<file path="src/rtl/j1_dbus_uart_if.sv">
// J1 data-bus interface: word address, single-cycle read/write strobes, 16-bit data.
// The core is the master; memory-mapped peripherals are slaves.
interface if_dbus;
    logic [15:0] adr;
    logic        re;
    logic        we;
    logic [15:0] dat_o;
    logic [15:0] dat_i;

    modport master (output adr, output re, output we, output dat_o, input dat_i);
    modport slave  (input adr, input re, input we, input dat_o, output dat_i);
endinterface

</file>
<file path="src/rtl/j1_dbus_uart.sv">
// Memory-mapped 8N1 UART on the J1 data bus: DATA / STATUS / DIV registers.
// Read data is registered and held until the next read strobe.
module j1_dbus_uart #(
    parameter logic [15:0] BASE_ADR  = 16'h7000,
    parameter logic [15:0] DIV_RESET = 16'd433
) (
    input  logic   clk,
    input  logic   reset,
    if_dbus.slave  dbus,
    input  logic   rxd,
    output logic   txd
);

    localparam int unsigned DATA_W = 16;
    localparam int unsigned BYTE_W = 8;
    localparam int unsigned BIT_W  = 3;

    localparam logic [DATA_W-1:0] ADR_DATA = BASE_ADR;
    localparam logic [DATA_W-1:0] ADR_STAT = BASE_ADR + 16'd1;
    localparam logic [DATA_W-1:0] ADR_DIV  = BASE_ADR + 16'd2;
    localparam logic [BIT_W-1:0]  LAST_BIT = 3'd7;

    typedef enum logic [1:0] {
        TX_IDLE,
        TX_START,
        TX_DATA,
        TX_STOP
    } tx_state_e;

    typedef enum logic [1:0] {
        RX_IDLE,
        RX_START,
        RX_DATA,
        RX_STOP
    } rx_state_e;

    logic [DATA_W-1:0] dat_i_q;
    logic [DATA_W-1:0] div_q;

    tx_state_e         tx_state_q;
    logic [DATA_W-1:0] tx_cnt_q;
    logic [BIT_W-1:0]  tx_bit_q;
    logic [BYTE_W-1:0] tx_shift_q;
    logic              txd_q;

    rx_state_e         rx_state_q;
    logic [DATA_W-1:0] rx_cnt_q;
    logic [BIT_W-1:0]  rx_bit_q;
    logic [BYTE_W-1:0] rx_shift_q;
    logic [BYTE_W-1:0] rx_data_q;
    logic              rx_valid_q;
    logic              overrun_q;
    logic              frame_err_q;
    logic              rxd_s1_q;
    logic              rxd_s2_q;
    logic              rxd_prev_q;

    logic              sel_data_c;
    logic              sel_stat_c;
    logic              sel_div_c;
    logic              rd_data_c;
    logic              rd_stat_c;
    logic              tx_ready_c;
    logic              tx_load_c;
    logic [DATA_W:0]   div_p1_c;
    logic [DATA_W-1:0] half_c;
    logic [DATA_W-1:0] rdat_d;

    // Address decode and strobe qualification
    assign sel_data_c = (dbus.adr == ADR_DATA);
    assign sel_stat_c = (dbus.adr == ADR_STAT);
    assign sel_div_c  = (dbus.adr == ADR_DIV);
    assign rd_data_c  = dbus.re && sel_data_c;
    assign rd_stat_c  = dbus.re && sel_stat_c;
    assign tx_ready_c = (tx_state_q == TX_IDLE);
    assign tx_load_c  = dbus.we && sel_data_c && tx_ready_c;

    // Half a bit period, computed one bit wider so DIV=16'hFFFF does not wrap
    assign div_p1_c = {1'b0, div_q} + 17'd1;
    assign half_c   = div_p1_c[DATA_W:1];

    // Read mux sees pre-write register values
    always_comb begin
        rdat_d = '0;
        if (sel_data_c) begin
            rdat_d = {8'h00, rx_data_q};
        end else if (sel_stat_c) begin
            rdat_d = {12'h000, frame_err_q, overrun_q, rx_valid_q, tx_ready_c};
        end else if (sel_div_c) begin
            rdat_d = div_q;
        end
    end

    always_ff @(posedge clk or posedge reset) begin
        if (reset) begin
            dat_i_q <= '0;
            div_q   <= DIV_RESET;
        end else begin
            if (dbus.re) begin
                dat_i_q <= rdat_d;
            end
            if (dbus.we && sel_div_c) begin
                div_q <= dbus.dat_o;
            end
        end
    end

    assign dbus.dat_i = dat_i_q;

    // Transmitter: each state holds for DIV+1 clocks, DIV sampled at every reload
    always_ff @(posedge clk or posedge reset) begin
        if (reset) begin
            tx_state_q <= TX_IDLE;
            tx_cnt_q   <= '0;
            tx_bit_q   <= '0;
            tx_shift_q <= '0;
            txd_q      <= 1'b1;
        end else begin
            unique case (tx_state_q)
                TX_IDLE: begin
                    if (tx_load_c) begin
                        tx_shift_q <= dbus.dat_o[BYTE_W-1:0];
                        tx_cnt_q   <= div_q;
                        tx_state_q <= TX_START;
                        txd_q      <= 1'b0;
                    end
                end
                TX_START: begin
                    if (tx_cnt_q == '0) begin
                        tx_cnt_q   <= div_q;
                        tx_bit_q   <= '0;
                        txd_q      <= tx_shift_q[0];
                        tx_state_q <= TX_DATA;
                    end else begin
                        tx_cnt_q <= tx_cnt_q - 16'd1;
                    end
                end
                TX_DATA: begin
                    if (tx_cnt_q == '0) begin
                        tx_cnt_q <= div_q;
                        if (tx_bit_q == LAST_BIT) begin
                            txd_q      <= 1'b1;
                            tx_state_q <= TX_STOP;
                        end else begin
                            tx_bit_q   <= tx_bit_q + 3'd1;
                            tx_shift_q <= tx_shift_q >> 1;
                            txd_q      <= tx_shift_q[1];
                        end
                    end else begin
                        tx_cnt_q <= tx_cnt_q - 16'd1;
                    end
                end
                TX_STOP: begin
                    if (tx_cnt_q == '0) begin
                        tx_state_q <= TX_IDLE;
                    end else begin
                        tx_cnt_q <= tx_cnt_q - 16'd1;
                    end
                end
                default: begin
                    tx_state_q <= TX_IDLE;
                    txd_q      <= 1'b1;
                end
            endcase
        end
    end

    assign txd = txd_q;

    // Receiver; later assignments to the flags win, so completion beats a same-cycle clear
    always_ff @(posedge clk or posedge reset) begin
        if (reset) begin
            rxd_s1_q    <= 1'b1;
            rxd_s2_q    <= 1'b1;
            rxd_prev_q  <= 1'b1;
            rx_state_q  <= RX_IDLE;
            rx_cnt_q    <= '0;
            rx_bit_q    <= '0;
            rx_shift_q  <= '0;
            rx_data_q   <= '0;
            rx_valid_q  <= 1'b0;
            overrun_q   <= 1'b0;
            frame_err_q <= 1'b0;
        end else begin
            rxd_s1_q   <= rxd;
            rxd_s2_q   <= rxd_s1_q;
            rxd_prev_q <= rxd_s2_q;

            if (rd_data_c) begin
                rx_valid_q <= 1'b0;
            end
            if (rd_stat_c) begin
                overrun_q   <= 1'b0;
                frame_err_q <= 1'b0;
            end

            unique case (rx_state_q)
                RX_IDLE: begin
                    if (!rxd_s2_q && rxd_prev_q) begin
                        rx_cnt_q   <= half_c;
                        rx_state_q <= RX_START;
                    end
                end
                RX_START: begin
                    if (rx_cnt_q == '0) begin
                        if (rxd_s2_q) begin
                            rx_state_q <= RX_IDLE;
                        end else begin
                            rx_cnt_q   <= div_q;
                            rx_bit_q   <= '0;
                            rx_state_q <= RX_DATA;
                        end
                    end else begin
                        rx_cnt_q <= rx_cnt_q - 16'd1;
                    end
                end
                RX_DATA: begin
                    if (rx_cnt_q == '0) begin
                        rx_shift_q <= {rxd_s2_q, rx_shift_q[BYTE_W-1:1]};
                        rx_cnt_q   <= div_q;
                        if (rx_bit_q == LAST_BIT) begin
                            rx_state_q <= RX_STOP;
                        end else begin
                            rx_bit_q <= rx_bit_q + 3'd1;
                        end
                    end else begin
                        rx_cnt_q <= rx_cnt_q - 16'd1;
                    end
                end
                RX_STOP: begin
                    if (rx_cnt_q == '0) begin
                        rx_state_q <= RX_IDLE;
                        rx_data_q  <= rx_shift_q;
                        rx_valid_q <= 1'b1;
                        if (!rxd_s2_q) begin
                            frame_err_q <= 1'b1;
                        end
                        if (rx_valid_q && !rd_data_c) begin
                            overrun_q <= 1'b1;
                        end
                    end else begin
                        rx_cnt_q <= rx_cnt_q - 16'd1;
                    end
                end
                default: begin
                    rx_state_q <= RX_IDLE;
                end
            endcase
        end
    end

endmodule

</file>
<file path="src/flat_wrapper.sv">
// flat-port wrapper written by rule: the top's interface ports become plain ports
module j1_dbus_uart_flat 
#(
    parameter logic [15:0] BASE_ADR  = 16'h7000,
    parameter logic [15:0] DIV_RESET = 16'd433
)
  (clk, reset, rxd, txd, dbus_adr, dbus_re, dbus_we, dbus_dat_o, dbus_dat_i);
  if_dbus dbus_i ();
  input  logic clk;
  input  logic reset;
  input  logic rxd;
  output logic txd;
  input wire logic [$bits(dbus_i.adr)-1:0] dbus_adr;
  input wire logic [$bits(dbus_i.re)-1:0] dbus_re;
  input wire logic [$bits(dbus_i.we)-1:0] dbus_we;
  input wire logic [$bits(dbus_i.dat_o)-1:0] dbus_dat_o;
  output wire logic [$bits(dbus_i.dat_i)-1:0] dbus_dat_i;
  assign dbus_i.adr = dbus_adr;
  assign dbus_i.re = dbus_re;
  assign dbus_i.we = dbus_we;
  assign dbus_i.dat_o = dbus_dat_o;
  assign dbus_dat_i = dbus_i.dat_i;
  j1_dbus_uart #(.BASE_ADR(BASE_ADR), .DIV_RESET(DIV_RESET)) u_core (.clk(clk), .reset(reset), .dbus(dbus_i), .rxd(rxd), .txd(txd));
endmodule
</file>
<file path="config.mk">
export PLATFORM = ihp-sg13g2
export DESIGN_NAME = j1_dbus_uart_flat
export DESIGN_NICKNAME = d
export VERILOG_FILES = /design/src/rtl/j1_dbus_uart_if.sv /design/src/rtl/j1_dbus_uart.sv /design/src/flat_wrapper.sv
export SDC_FILE = /design/constraint.sdc
export NUM_CORES = 1
export LEC_CHECK = 0
export BUFFER_PORTS_ARGS = -buffer_cell sg13g2_buf_2
export CAP_MARGIN = 20
export CORE_MARGIN = 20
export CORE_UTILIZATION = 40
export DETAILED_ROUTE_END_ITERATION = 8
export SETUP_SLACK_MARGIN = 0.3
export SYNTH_ARGS = -nofsm -noshare
export SYNTH_HDL_FRONTEND = slang
export SYNTH_SLANG_ARGS = --single-unit
</file>
<file path="constraint.sdc">
create_clock -name clk -period 5.7 [get_ports clk]
set_clock_uncertainty 0.15 [all_clocks]
set_input_delay 1.71 -clock clk [delete_from_list [all_inputs] [get_ports clk]]
set_output_delay 1.71 -clock clk [all_outputs]
set_load 0.02 [all_outputs]
</file>
==> flow_metrics.env, run 1 <==
export IMPL_crit_type="input port to register"
export IMPL_ant_nets=0
export IMPL_total_power_w=0.00198
export IMPL_wl_per_cell_um=30.9
export IMPL_vias=5578
export IMPL_dp_hpwl_um=18800
export IMPL_sequentialPowerShare=0.549
export IMPL_synth_main_ff_cell="dfrbpq_1"
export IMPL_final_util=0.455
export IMPL_maxSlewViolCount=0
export IMPL_via_per_inst=7.08
export IMPL_power_frac_comb=0.128
export IMPL_clockPowerShare=0.324
export IMPL_cts_root_buf="buf_8"
export IMPL_syn_inst=719
export IMPL_syn_to_final_growth_pct=9.44
export IMPL_htreeDepth=4
export IMPL_crit_path_start_kind="input port"
export IMPL_hold_violations=0
export IMPL_dpl_cell_area_mm2=0.0116
export IMPL_violations="max-fanout violations"
export IMPL_synth_seq_area_share=0.454
export IMPL_fin_crit_sh=0.582
export IMPL_drc=0
export IMPL_well_tap_count=0
export IMPL_syn_nets=756
export IMPL_die_area_mm2=0.0434
export IMPL_ys_types=35
export IMPL_p_sw_w=0.000411
export IMPL_synth_seq_cells=105
export IMPL_core_rowCount=43
export IMPL_first_pass_iters=4
export IMPL_min_to="u_core.rxd_s2_q$_DFF_PP1_"
export IMPL_cts_hold_buf=0
export IMPL_rr_endpoint="u_core.rx_cnt_q[4]$_DFFE_PP0P_"
export IMPL_overflow=0
export IMPL_post_cts_resized=0
export IMPL_r2r_start="u_core.rx_cnt_q[0]$_DFFE_PP0P_"
export IMPL_hp_class="register to register"
export IMPL_period_needed_ns=3.32
export IMPL_grt_usage=0.0775
export IMPL_grt_pass1_wl_um=38000
export IMPL_synth_top_cells_by_count="105 x dfrbpq_1, 91 x o21ai_1, 50 x mux2_1"
export IMPL_synth_top_area_frac=0.454
export IMPL_r2r_slack_ns=3.40
export IMPL_intPower_w=0.00157
export IMPL_grt_max_degree=17
export IMPL_cp_max_fo=8
export IMPL_drv_fanout=1
export IMPL_ios=54
export IMPL_coreArea_mm2=0.0273
export IMPL_yosysTopAreaCell="dfrbpq_1"
export IMPL_power_density_mw_per_mm2=159
export IMPL_path_clk_slew_ns=0.03
export IMPL_drive_above_1_share=0.113
export IMPL_switching_share=0.208
export IMPL_setup_violations=0
export IMPL_syn_cell_area_mm2=0.0113
export IMPL_cp_end_kind="register"
export IMPL_diodes=0
export IMPL_antenna_found_initial=0
export IMPL_tns_ns=0
export IMPL_tightest_slew_ns=0.527
export IMPL_gp_congestion=0.523
export IMPL_cts_buffers_inserted=17
export IMPL_first_iter_violations=316
export IMPL_fin_nets=820
export IMPL_wirelength_um=24400
export IMPL_cts_max_path_buffers=2
export IMPL_fmax_mhz=302
export IMPL_dieHeight_um=208
export IMPL_finalInstanceArea_mm2=0.0124
export IMPL_status="complete, but fails checks"
export IMPL_cts_setup_buffers=0
export IMPL_slew_headroom=0.790
export IMPL_r2r_cells=6
export IMPL_leakagePower_nw=997
export IMPL_ir_worst_vdd_v=0.00242
export IMPL_cts_sinks=105
export IMPL_cts_tree="built"
export IMPL_syn_avg_cell_area_um2=15.8
export IMPL_ys_top_cells_by_area="dfrbpq_1 45%, mux2_1 8.0%, o21ai_1 7.3%"
export IMPL_insertion_delay_ns=0.31
export IMPL_required_ns=5.73
export IMPL_synth_most_common_cell="dfrbpq_1"
export IMPL_rsz0062_at_grt="false"
export IMPL_initial_utilization=0.415
export IMPL_io_buffers=53
export IMPL_drv_cap=0
export IMPL_min_path_cells=0
export IMPL_worst_ep_arrival_time_ns=3.35
export IMPL_yosysWarnings=1
export IMPL_min_from="u_core.rxd_s1_q$_DFF_PP1_"
export IMPL_fp_dieW_um=208
export IMPL_grt_pass1_vias=5567
[layout make-up]
| cell class | count | area [um^2] |
|---|---|---|
| multi-input cells | 501 | 5330 |
| fillers | 1623 | 14900 |
| flip-flops and latches | 105 | 5140 |
| clock inverters | 7 | 38.1 |
| clock buffers | 17 | 749 |
| repair buffers | 108 | 880 |
| inverters | 50 | 274 |
[through the flow]
| step | hold slack [ns] | cells | setup WS, ns |
|---|---|---|---|
| after global placement | 0.0349 | 764 | 2.17 |
| final | 0.0414 | 788 | 2.38 |
| after global routing | 0.0363 | 788 | 2.26 |
| after CTS | 0.0392 | 788 | 2.42 |
| after floorplan | 0.0336 | 719 | 1.83 |
| after detailed placement | 0.0361 | 764 | 2.11 |
[cells in the final DEF, fill, tap and decap left out, drive strengths merged]
cell | netlist | layout
buf | 63 | 125
dfrbpq | 105 | 105
o21ai | 91 | 91
inv | 50 | 57
a21oi | 52 | 52
nand2 | 51 | 51
mux2 | 50 | 50
nor2 | 49 | 49
nand3 | 35 | 35
a22oi | 23 | 23
nor4 | 21 | 21
nor3 | 18 | 18
nand4 | 14 | 14
and2 | 14 | 14
a221oi | 13 | 13
a21o | 11 | 11
nand2b | 11 | 11
or2 | 9 | 9
xnor2 | 9 | 9
or3 | 6 | 6
nor2b | 5 | 5
nand3b | 5 | 5
or4 | 4 | 4
and4 | 4 | 4
and3 | 4 | 4
xor2 | 2 | 2
[per-layer routing]
metal | global-route usage | routed length, um | vias up
Metal4 | 0.00196 | 1140 | 4
Metal3 | 0.123 | 10900 | 210
Metal1 | - | - | 2744
Metal2 | 0.193 | 12200 | 2620
Metal5 | 0 | 86 | -
[cell families after synthesis]
group	share of synthesized area
buffers and inverters	0.0768
XOR/XNOR	0.0141
flip-flops	0.454
AO/OA/AOI/OAI	0.167
AND/OR/NAND/NOR	0.209
multiplexers	0.0800
[state kept, by name, indices dropped and copies added (netlist names), 2 cells and up]
signal,flops
u_core.rx_data_q,8
u_core.dbus.dat_i,16
u_core.rx_state_q,2
u_core.tx_bit_q,3
u_core.rx_shift_q,8
u_core.rx_bit_q,3
u_core.tx_shift_q,8
u_core.tx_state_q,2
u_core.tx_cnt_q,16
u_core.rx_cnt_q,16
u_core.div_q,16
[power groups by stage]
stage	clock network, W	registers, W	logic [W]
global placement	0	0.00109	0.000245
detailed placement	0	0.00109	0.000248
global route	0.000681	0.00109	0.000280
floorplan	0	0.00108	0.000196
finish	0.000640	0.00109	0.000253
CTS	0.000651	0.00109	0.000247
[how the worst max path moves through the flow]
stage	cells past startpoint	end	start
6_report	7	u_core.tx_shift_q[0]$_DFFE_PP0P_	dbus_adr[9]
5_1_grt	7	u_core.tx_shift_q[0]$_DFFE_PP0P_	dbus_adr[6]
4_1_cts	7	u_core.tx_shift_q[4]$_DFFE_PP0P_	dbus_adr[9]
3_5_place_dp	7	u_core.tx_shift_q[5]$_DFFE_PP0P_	dbus_adr[9]
3_3_place_gp	7	u_core.tx_shift_q[3]$_DFFE_PP0P_	dbus_adr[9]
2_1_floorplan	1	u_core.dbus.dat_i[0]$_DFFE_PP0P_	reset
[worst max-delay path, stage by stage]
cell and delay, ns:
buf_2 0.06, nor4_2 0.16, nand4_1 0.25, nor4_1 0.40, nand3_1 0.15, a21oi_1 0.37, mux2_1 0.25
Note: power is estimated with default switching activity, not from simulation.
==> run 2: changes to the inputs <==
==> constraint.sdc (replaced) <==
create_clock -name clk -period 3.4 [get_ports clk]
set_clock_uncertainty 0.15 [all_clocks]
set_input_delay 1.02 -clock clk [delete_from_list [all_inputs] [get_ports clk]]
set_output_delay 1.02 -clock clk [all_outputs]
set_load 0.02 [all_outputs]
==> run 2 against run 1 <==
The flow still finishes with violations (max-fanout violations). First-iteration DRC count up 30%. Final area increased by 0.22%. Global-route usage fell by 0.096 points. Worst hold slack gained 0.0014 ns. Via count rose by 0.13%. Register-to-register slack worse by 2.3 ns. Non-clock buffer count up 3. Cell count increased by 0.38%. Clock power rose by 67%. Clock-buffer cell count stayed put. Largest cell class unchanged.
==> flow_metrics.env, run 2 (synthesis gave the netlist of run 1 again) <==
export IMPL_wirelength_um=24300
export IMPL_setup_violations=0
export IMPL_antenna_found_initial=0
export IMPL_drive_above_1_share=0.116
export IMPL_grt_pass1_vias=5542
export IMPL_tns_ns=0
export IMPL_cp_end_kind="register"
export IMPL_min_from="u_core.rxd_s1_q$_DFF_PP1_"
export IMPL_r2r_cells=8
export IMPL_drv_fanout=1
export IMPL_slew_headroom=0.765
export IMPL_dp_hpwl_um=18900
export IMPL_core_rowCount=43
export IMPL_gp_congestion=0.519
export IMPL_io_buffers=53
export IMPL_final_cell_mix="105 x dfrbpq_1, 91 x o21ai_1, 56 x buf_1"
export IMPL_min_to="u_core.rxd_s2_q$_DFF_PP1_"
export IMPL_first_iter_violations=412
export IMPL_well_tap_count=0
export IMPL_overflow=0
export IMPL_path_clk_slew_ns=0.03
export IMPL_power_density_mw_per_mm2=267
export IMPL_crit_type="input port to register"
export IMPL_initial_utilization=0.415
export IMPL_grt_max_degree=17
export IMPL_violations="max-fanout violations"
export IMPL_grt_pass1_wl_um=38100
export IMPL_rsz0062_at_grt="false"
export IMPL_leakagePower_nw=1000
export IMPL_cts_setup_buffers=0
export IMPL_cts_max_path_buffers=2
export IMPL_insertion_delay_ns=0.31
export IMPL_htreeDepth=4
export IMPL_die_area_mm2=0.0434
export IMPL_fin_nets=823
export IMPL_fin_crit_sh=0.799
export IMPL_first_pass_iters=5
export IMPL_final_common_cell="dfrbpq_1"
export IMPL_ir_worst_vdd_v=0.00321
export IMPL_period_needed_ns=2.72
export IMPL_ios=54
export IMPL_syn_to_final_growth_pct=9.68
export IMPL_fp_dieW_um=208
export IMPL_worst_ep_arrival_time_ns=2.75
export IMPL_ant_nets=0
export IMPL_maxSlewViolCount=0
export IMPL_cts_sinks=105
export IMPL_crit_path_start_kind="input port"
export IMPL_drc=0
export IMPL_cts_hold_buf=0
export IMPL_diodes=0
export IMPL_total_power_w=0.00332
export IMPL_cts_buffers_inserted=17
export IMPL_wl_per_cell_um=30.7
export IMPL_cts_root_buf="buf_8"
export IMPL_post_cts_resized=0
export IMPL_vias=5585
export IMPL_rr_endpoint="u_core.rx_cnt_q[13]$_DFFE_PP0P_"
export IMPL_min_path_cells=0
export IMPL_dieHeight_um=208
export IMPL_r2r_slack_ns=1.08
export IMPL_hold_violations=0
export IMPL_via_per_inst=7.06
export IMPL_coreArea_mm2=0.0273
export IMPL_cts_tree="built"
export IMPL_required_ns=3.43
export IMPL_whs_ns=0.0428
export IMPL_status="complete, but fails checks"
export IMPL_fmax_mhz=368
export IMPL_hp_class="register to register"
export IMPL_grt_usage=0.0766
export IMPL_r2r_start="u_core.rx_cnt_q[0]$_DFFE_PP0P_"
export IMPL_cp_max_fo=8
export IMPL_drv_cap=0
export IMPL_tightest_slew_ns=0.589
==> run 2: changes by cell type in the layout (fill, tap and decap cells not counted), sizes merged <==
cell	change
buf	+3
==> run 2: power breakdown <==
part | internal [W] | switching (W) | total [W]
Combinational | 0.000155 | 0.000273 | 0.000428
Clock | 0.000711 | 0.000361 | 0.00107
Sequential | 0.00176 | 0.0000577 | 0.00182
==> run 2: metrics by stage <==
| stage | worst slack, ns | std cells | util | area (um^2) |
|---|---|---|---|---|
| 3_3_place_gp | 0.530 | 767 | 0.427 | 11700 |
| 3_5_place_dp | 0.415 | 767 | 0.427 | 11700 |
| 2_1_floorplan | 1.06 | 719 | - | 11300 |
| 4_1_cts | 0.697 | 791 | 0.456 | 12400 |
| 6_report | 0.682 | 791 | 0.456 | 12400 |
| 5_1_grt | 0.576 | 791 | 0.456 | 12400 |
==> run 2: worst max-delay path: stages <==
cell and delay (ns):
buf_2 0.06, nor4_2 0.16, nand4_1 0.27, nor4_1 0.45
nand3_1 0.16, a21oi_1 0.38, mux2_1 0.25
==> run 2: final cells by class <==
cell class              instances  area (um^2)
fillers                      1604        14900
multi-input cells             501         5330
flip-flops and latches        105         5140
repair buffers                111          905
clock buffers                  17          749
inverters                      50          276
clock inverters                 7         38.1
==> run 2: how the worst max path moves through the flow <==
stage	from	end	slack [ns]	depth (start not counted)
2_1_floorplan	dbus_adr[9]	u_core.tx_shift_q[6]$_DFFE_PP0P_	1.06	7
3_3_place_gp	dbus_adr[9]	u_core.tx_shift_q[3]$_DFFE_PP0P_	0.53	7
3_5_place_dp	dbus_adr[9]	u_core.tx_shift_q[4]$_DFFE_PP0P_	0.41	7
4_1_cts	dbus_adr[9]	u_core.tx_shift_q[0]$_DFFE_PP0P_	0.70	7
5_1_grt	dbus_adr[9]	u_core.tx_shift_q[0]$_DFFE_PP0P_	0.58	7
6_report	dbus_adr[9]	u_core.tx_shift_q[0]$_DFFE_PP0P_	0.68	7
==> run 2: routing by layer <==
layer	vias up	wire length (um)	global-route usage
Metal5	-	12	0
Metal4	2	1240	0.00300
Metal3	232	10800	0.121
Metal2	2594	12200	0.190
Metal1	2757	-	-
==> run 3: changes to the inputs <==
==> constraint.sdc (replaced) <==
create_clock -name clk -period 2.55 [get_ports clk]
set_clock_uncertainty 0.15 [all_clocks]
set_input_delay 0.765 -clock clk [delete_from_list [all_inputs] [get_ports clk]]
set_output_delay 0.765 -clock clk [all_outputs]
set_load 0.02 [all_outputs]
==> run 3 against run 2 <==
Cell count grew 0.88%. The flow still finishes with violations (max-fanout violations). Highest routed layer unchanged. Combinational power grew 35%. Wire length shrank 1.2%.
==> flow_metrics.env, run 3 (synthesis gave the netlist of run 1 again) <==
export IMPL_dp_hpwl_um=18600
export IMPL_path_clk_slew_ns=0.03
export IMPL_tightest_slew_ns=0.461
export IMPL_grt_max_degree=17
export IMPL_cts_max_path_buffers=2
export IMPL_tns_ns=0
export IMPL_ant_nets=0
export IMPL_rsz0062_at_grt="false"
export IMPL_final_cell_mix="105 x dfrbpq_1, 91 x o21ai_1, 61 x buf_1"
export IMPL_gp_congestion=0.518
export IMPL_fmax_mhz=484
export IMPL_final_util=0.458
export IMPL_diodes=0
export IMPL_metal4_length_um=1130
export IMPL_path_cells="nor4_2, and4_1, buf_1, buf_1, a21oi_1, o21ai_1, nand3_1, a21oi_1"
export IMPL_fin_nets=830
export IMPL_required_ns=2.57
export IMPL_leakagePower_nw=996
export IMPL_first_pass_iters=4
export IMPL_drv_cap=0
export IMPL_well_tap_count=0
export IMPL_violations="max-fanout violations"
export IMPL_grt_pass1_vias=5679
export IMPL_initial_utilization=0.415
export IMPL_die_area_mm2=0.0434
export IMPL_clockPowerShare=0.324
export IMPL_first_iter_violations=321
export IMPL_insertion_delay_ns=0.30
export IMPL_ir_worst_vdd_v=0.00769
export IMPL_cp_slowest_cell="nor4_2"
export IMPL_p_sw_w=0.000933
export IMPL_syn_to_final_growth_pct=10.2
export IMPL_hold_violations=0
export IMPL_cp_end_kind="register"
export IMPL_ios=54
export IMPL_cts_root_buf="buf_8"
export IMPL_power_frac_comb=0.130
export IMPL_fin_crit_sh=0.811
export IMPL_sequentialPowerShare=0.546
export IMPL_final_common_cell="dfrbpq_1"
export IMPL_crit_path_start_kind="register"
export IMPL_wl_per_cell_um=30.1
export IMPL_drive_above_1_share=0.118
export IMPL_via_per_inst=7.06
export IMPL_cpPeakStageDelay_ns=0.33
export IMPL_cts_sinks=105
export IMPL_vias=5631
export IMPL_drc=0
export IMPL_coreArea_mm2=0.0273
export IMPL_intPower_w=0.00350
export IMPL_grt_pass1_wl_um=38000
export IMPL_period_needed_ns=2.07
export IMPL_fp_dieW_um=208
export IMPL_switching_share=0.210
export IMPL_power_density_mw_per_mm2=355
export IMPL_wl_metal3_um=10900
export IMPL_grt_usage=0.0762
export IMPL_crit_type="register to register"
export IMPL_worst_ep_arrival_time_ns=2.09
export IMPL_setup_violations=0
export IMPL_cts_buffers_inserted=17
export IMPL_cts_setup_buffers=0
export IMPL_dieHeight_um=208
export IMPL_drv_fanout=1
export IMPL_post_cts_resized=0
export IMPL_status="complete, but fails checks"
export IMPL_cts_tree="built"
export IMPL_io_buffers=53
export IMPL_maxSlewViolCount=0
export IMPL_metal2_length_um=12000
export IMPL_slew_headroom=0.816
export IMPL_antenna_found_initial=0
export IMPL_cp_max_fo=7
export IMPL_core_rowCount=43
export IMPL_htreeDepth=4
export IMPL_wirelength_um=24000
export IMPL_overflow=0
export IMPL_hp_class="register to register"
export IMPL_cts_hold_buf=0
export IMPL_whs_ns=0.0420
export IMPL_fillers=1602
-- run 3: cell types whose count changed in the layout (fill, tap and decap cells not counted), sizes merged --
cell and change:
buf +7
-- run 3: area by class of cell --
cell class                 instances  area (um^2)  area share
sequential                       105         5140       0.412
multi-input combinational        501         5330       0.426
clock inverter                     7         38.1     0.00305
timing repair buffer             118          965      0.0772
clock buffer                      17          749      0.0600
inverter                          50          276      0.0221
-- run 3: per-layer routing --
metal,track usage,share of wire,up-vias
Metal1,-,-,2765
Metal2,0.186,0.50,2659
Metal4,0,0.047,4
Metal5,0,0.00079,-
Metal3,0.125,0.45,203
-- run 3: critical path, delay by kind of cell, from the launching register on --
family / cells / cell delay [ns]
buf+inv: 2 / 0.35
simple gates: 3 / 0.82
compound gates: 3 / 0.37
flops: 1 / 0.23
-- run 3: power by group through the flow --
stage / clock [W] / sequential (W) / combinational (W)
after CTS: 0.00146 / 0.00242 / 0.000558
final: 0.00144 / 0.00242 / 0.000576
after floorplan: 0 / 0.00242 / 0.000439
after global routing: 0.00152 / 0.00243 / 0.000630
after global placement: 0 / 0.00244 / 0.000550
after detailed placement: 0 / 0.00244 / 0.000554
-- run 3: final timing paths --
path	from	endpoint	slack, ns	cells after the start
worst max-delay path	u_core.rx_cnt_q[0]$_DFFE_PP0P_	u_core.rx_cnt_q[1]$_DFFE_PP0P_	0.48	8
worst min-delay path	u_core.rxd_s1_q$_DFF_PP1_	u_core.rxd_s2_q$_DFF_PP1_	0.04	0
worst max register to register	u_core.rx_cnt_q[0]$_DFFE_PP0P_	u_core.rx_cnt_q[1]$_DFFE_PP0P_	0.48	8
worst min register to register	u_core.rxd_s1_q$_DFF_PP1_	u_core.rxd_s2_q$_DFF_PP1_	0.04	0
max in group asynchronous	reset	u_core.rx_cnt_q[1]$_DFFE_PP0P_	1.09	5
min in group asynchronous	reset	u_core.dbus.dat_i[15]$_DFFE_PP0P_	0.62	2
-- run 3: stage by stage --
step	power [W]	area [um^2]	worst slack, ns	cells
final	0.00444	12500	0.482	798
after detailed placement	0.00300	11700	0.196	774
after global routing	0.00458	12500	0.302	798
after global placement	0.00299	11700	0.234	774
after CTS	0.00444	12500	0.498	798
after floorplan	0.00286	11300	0.466	719
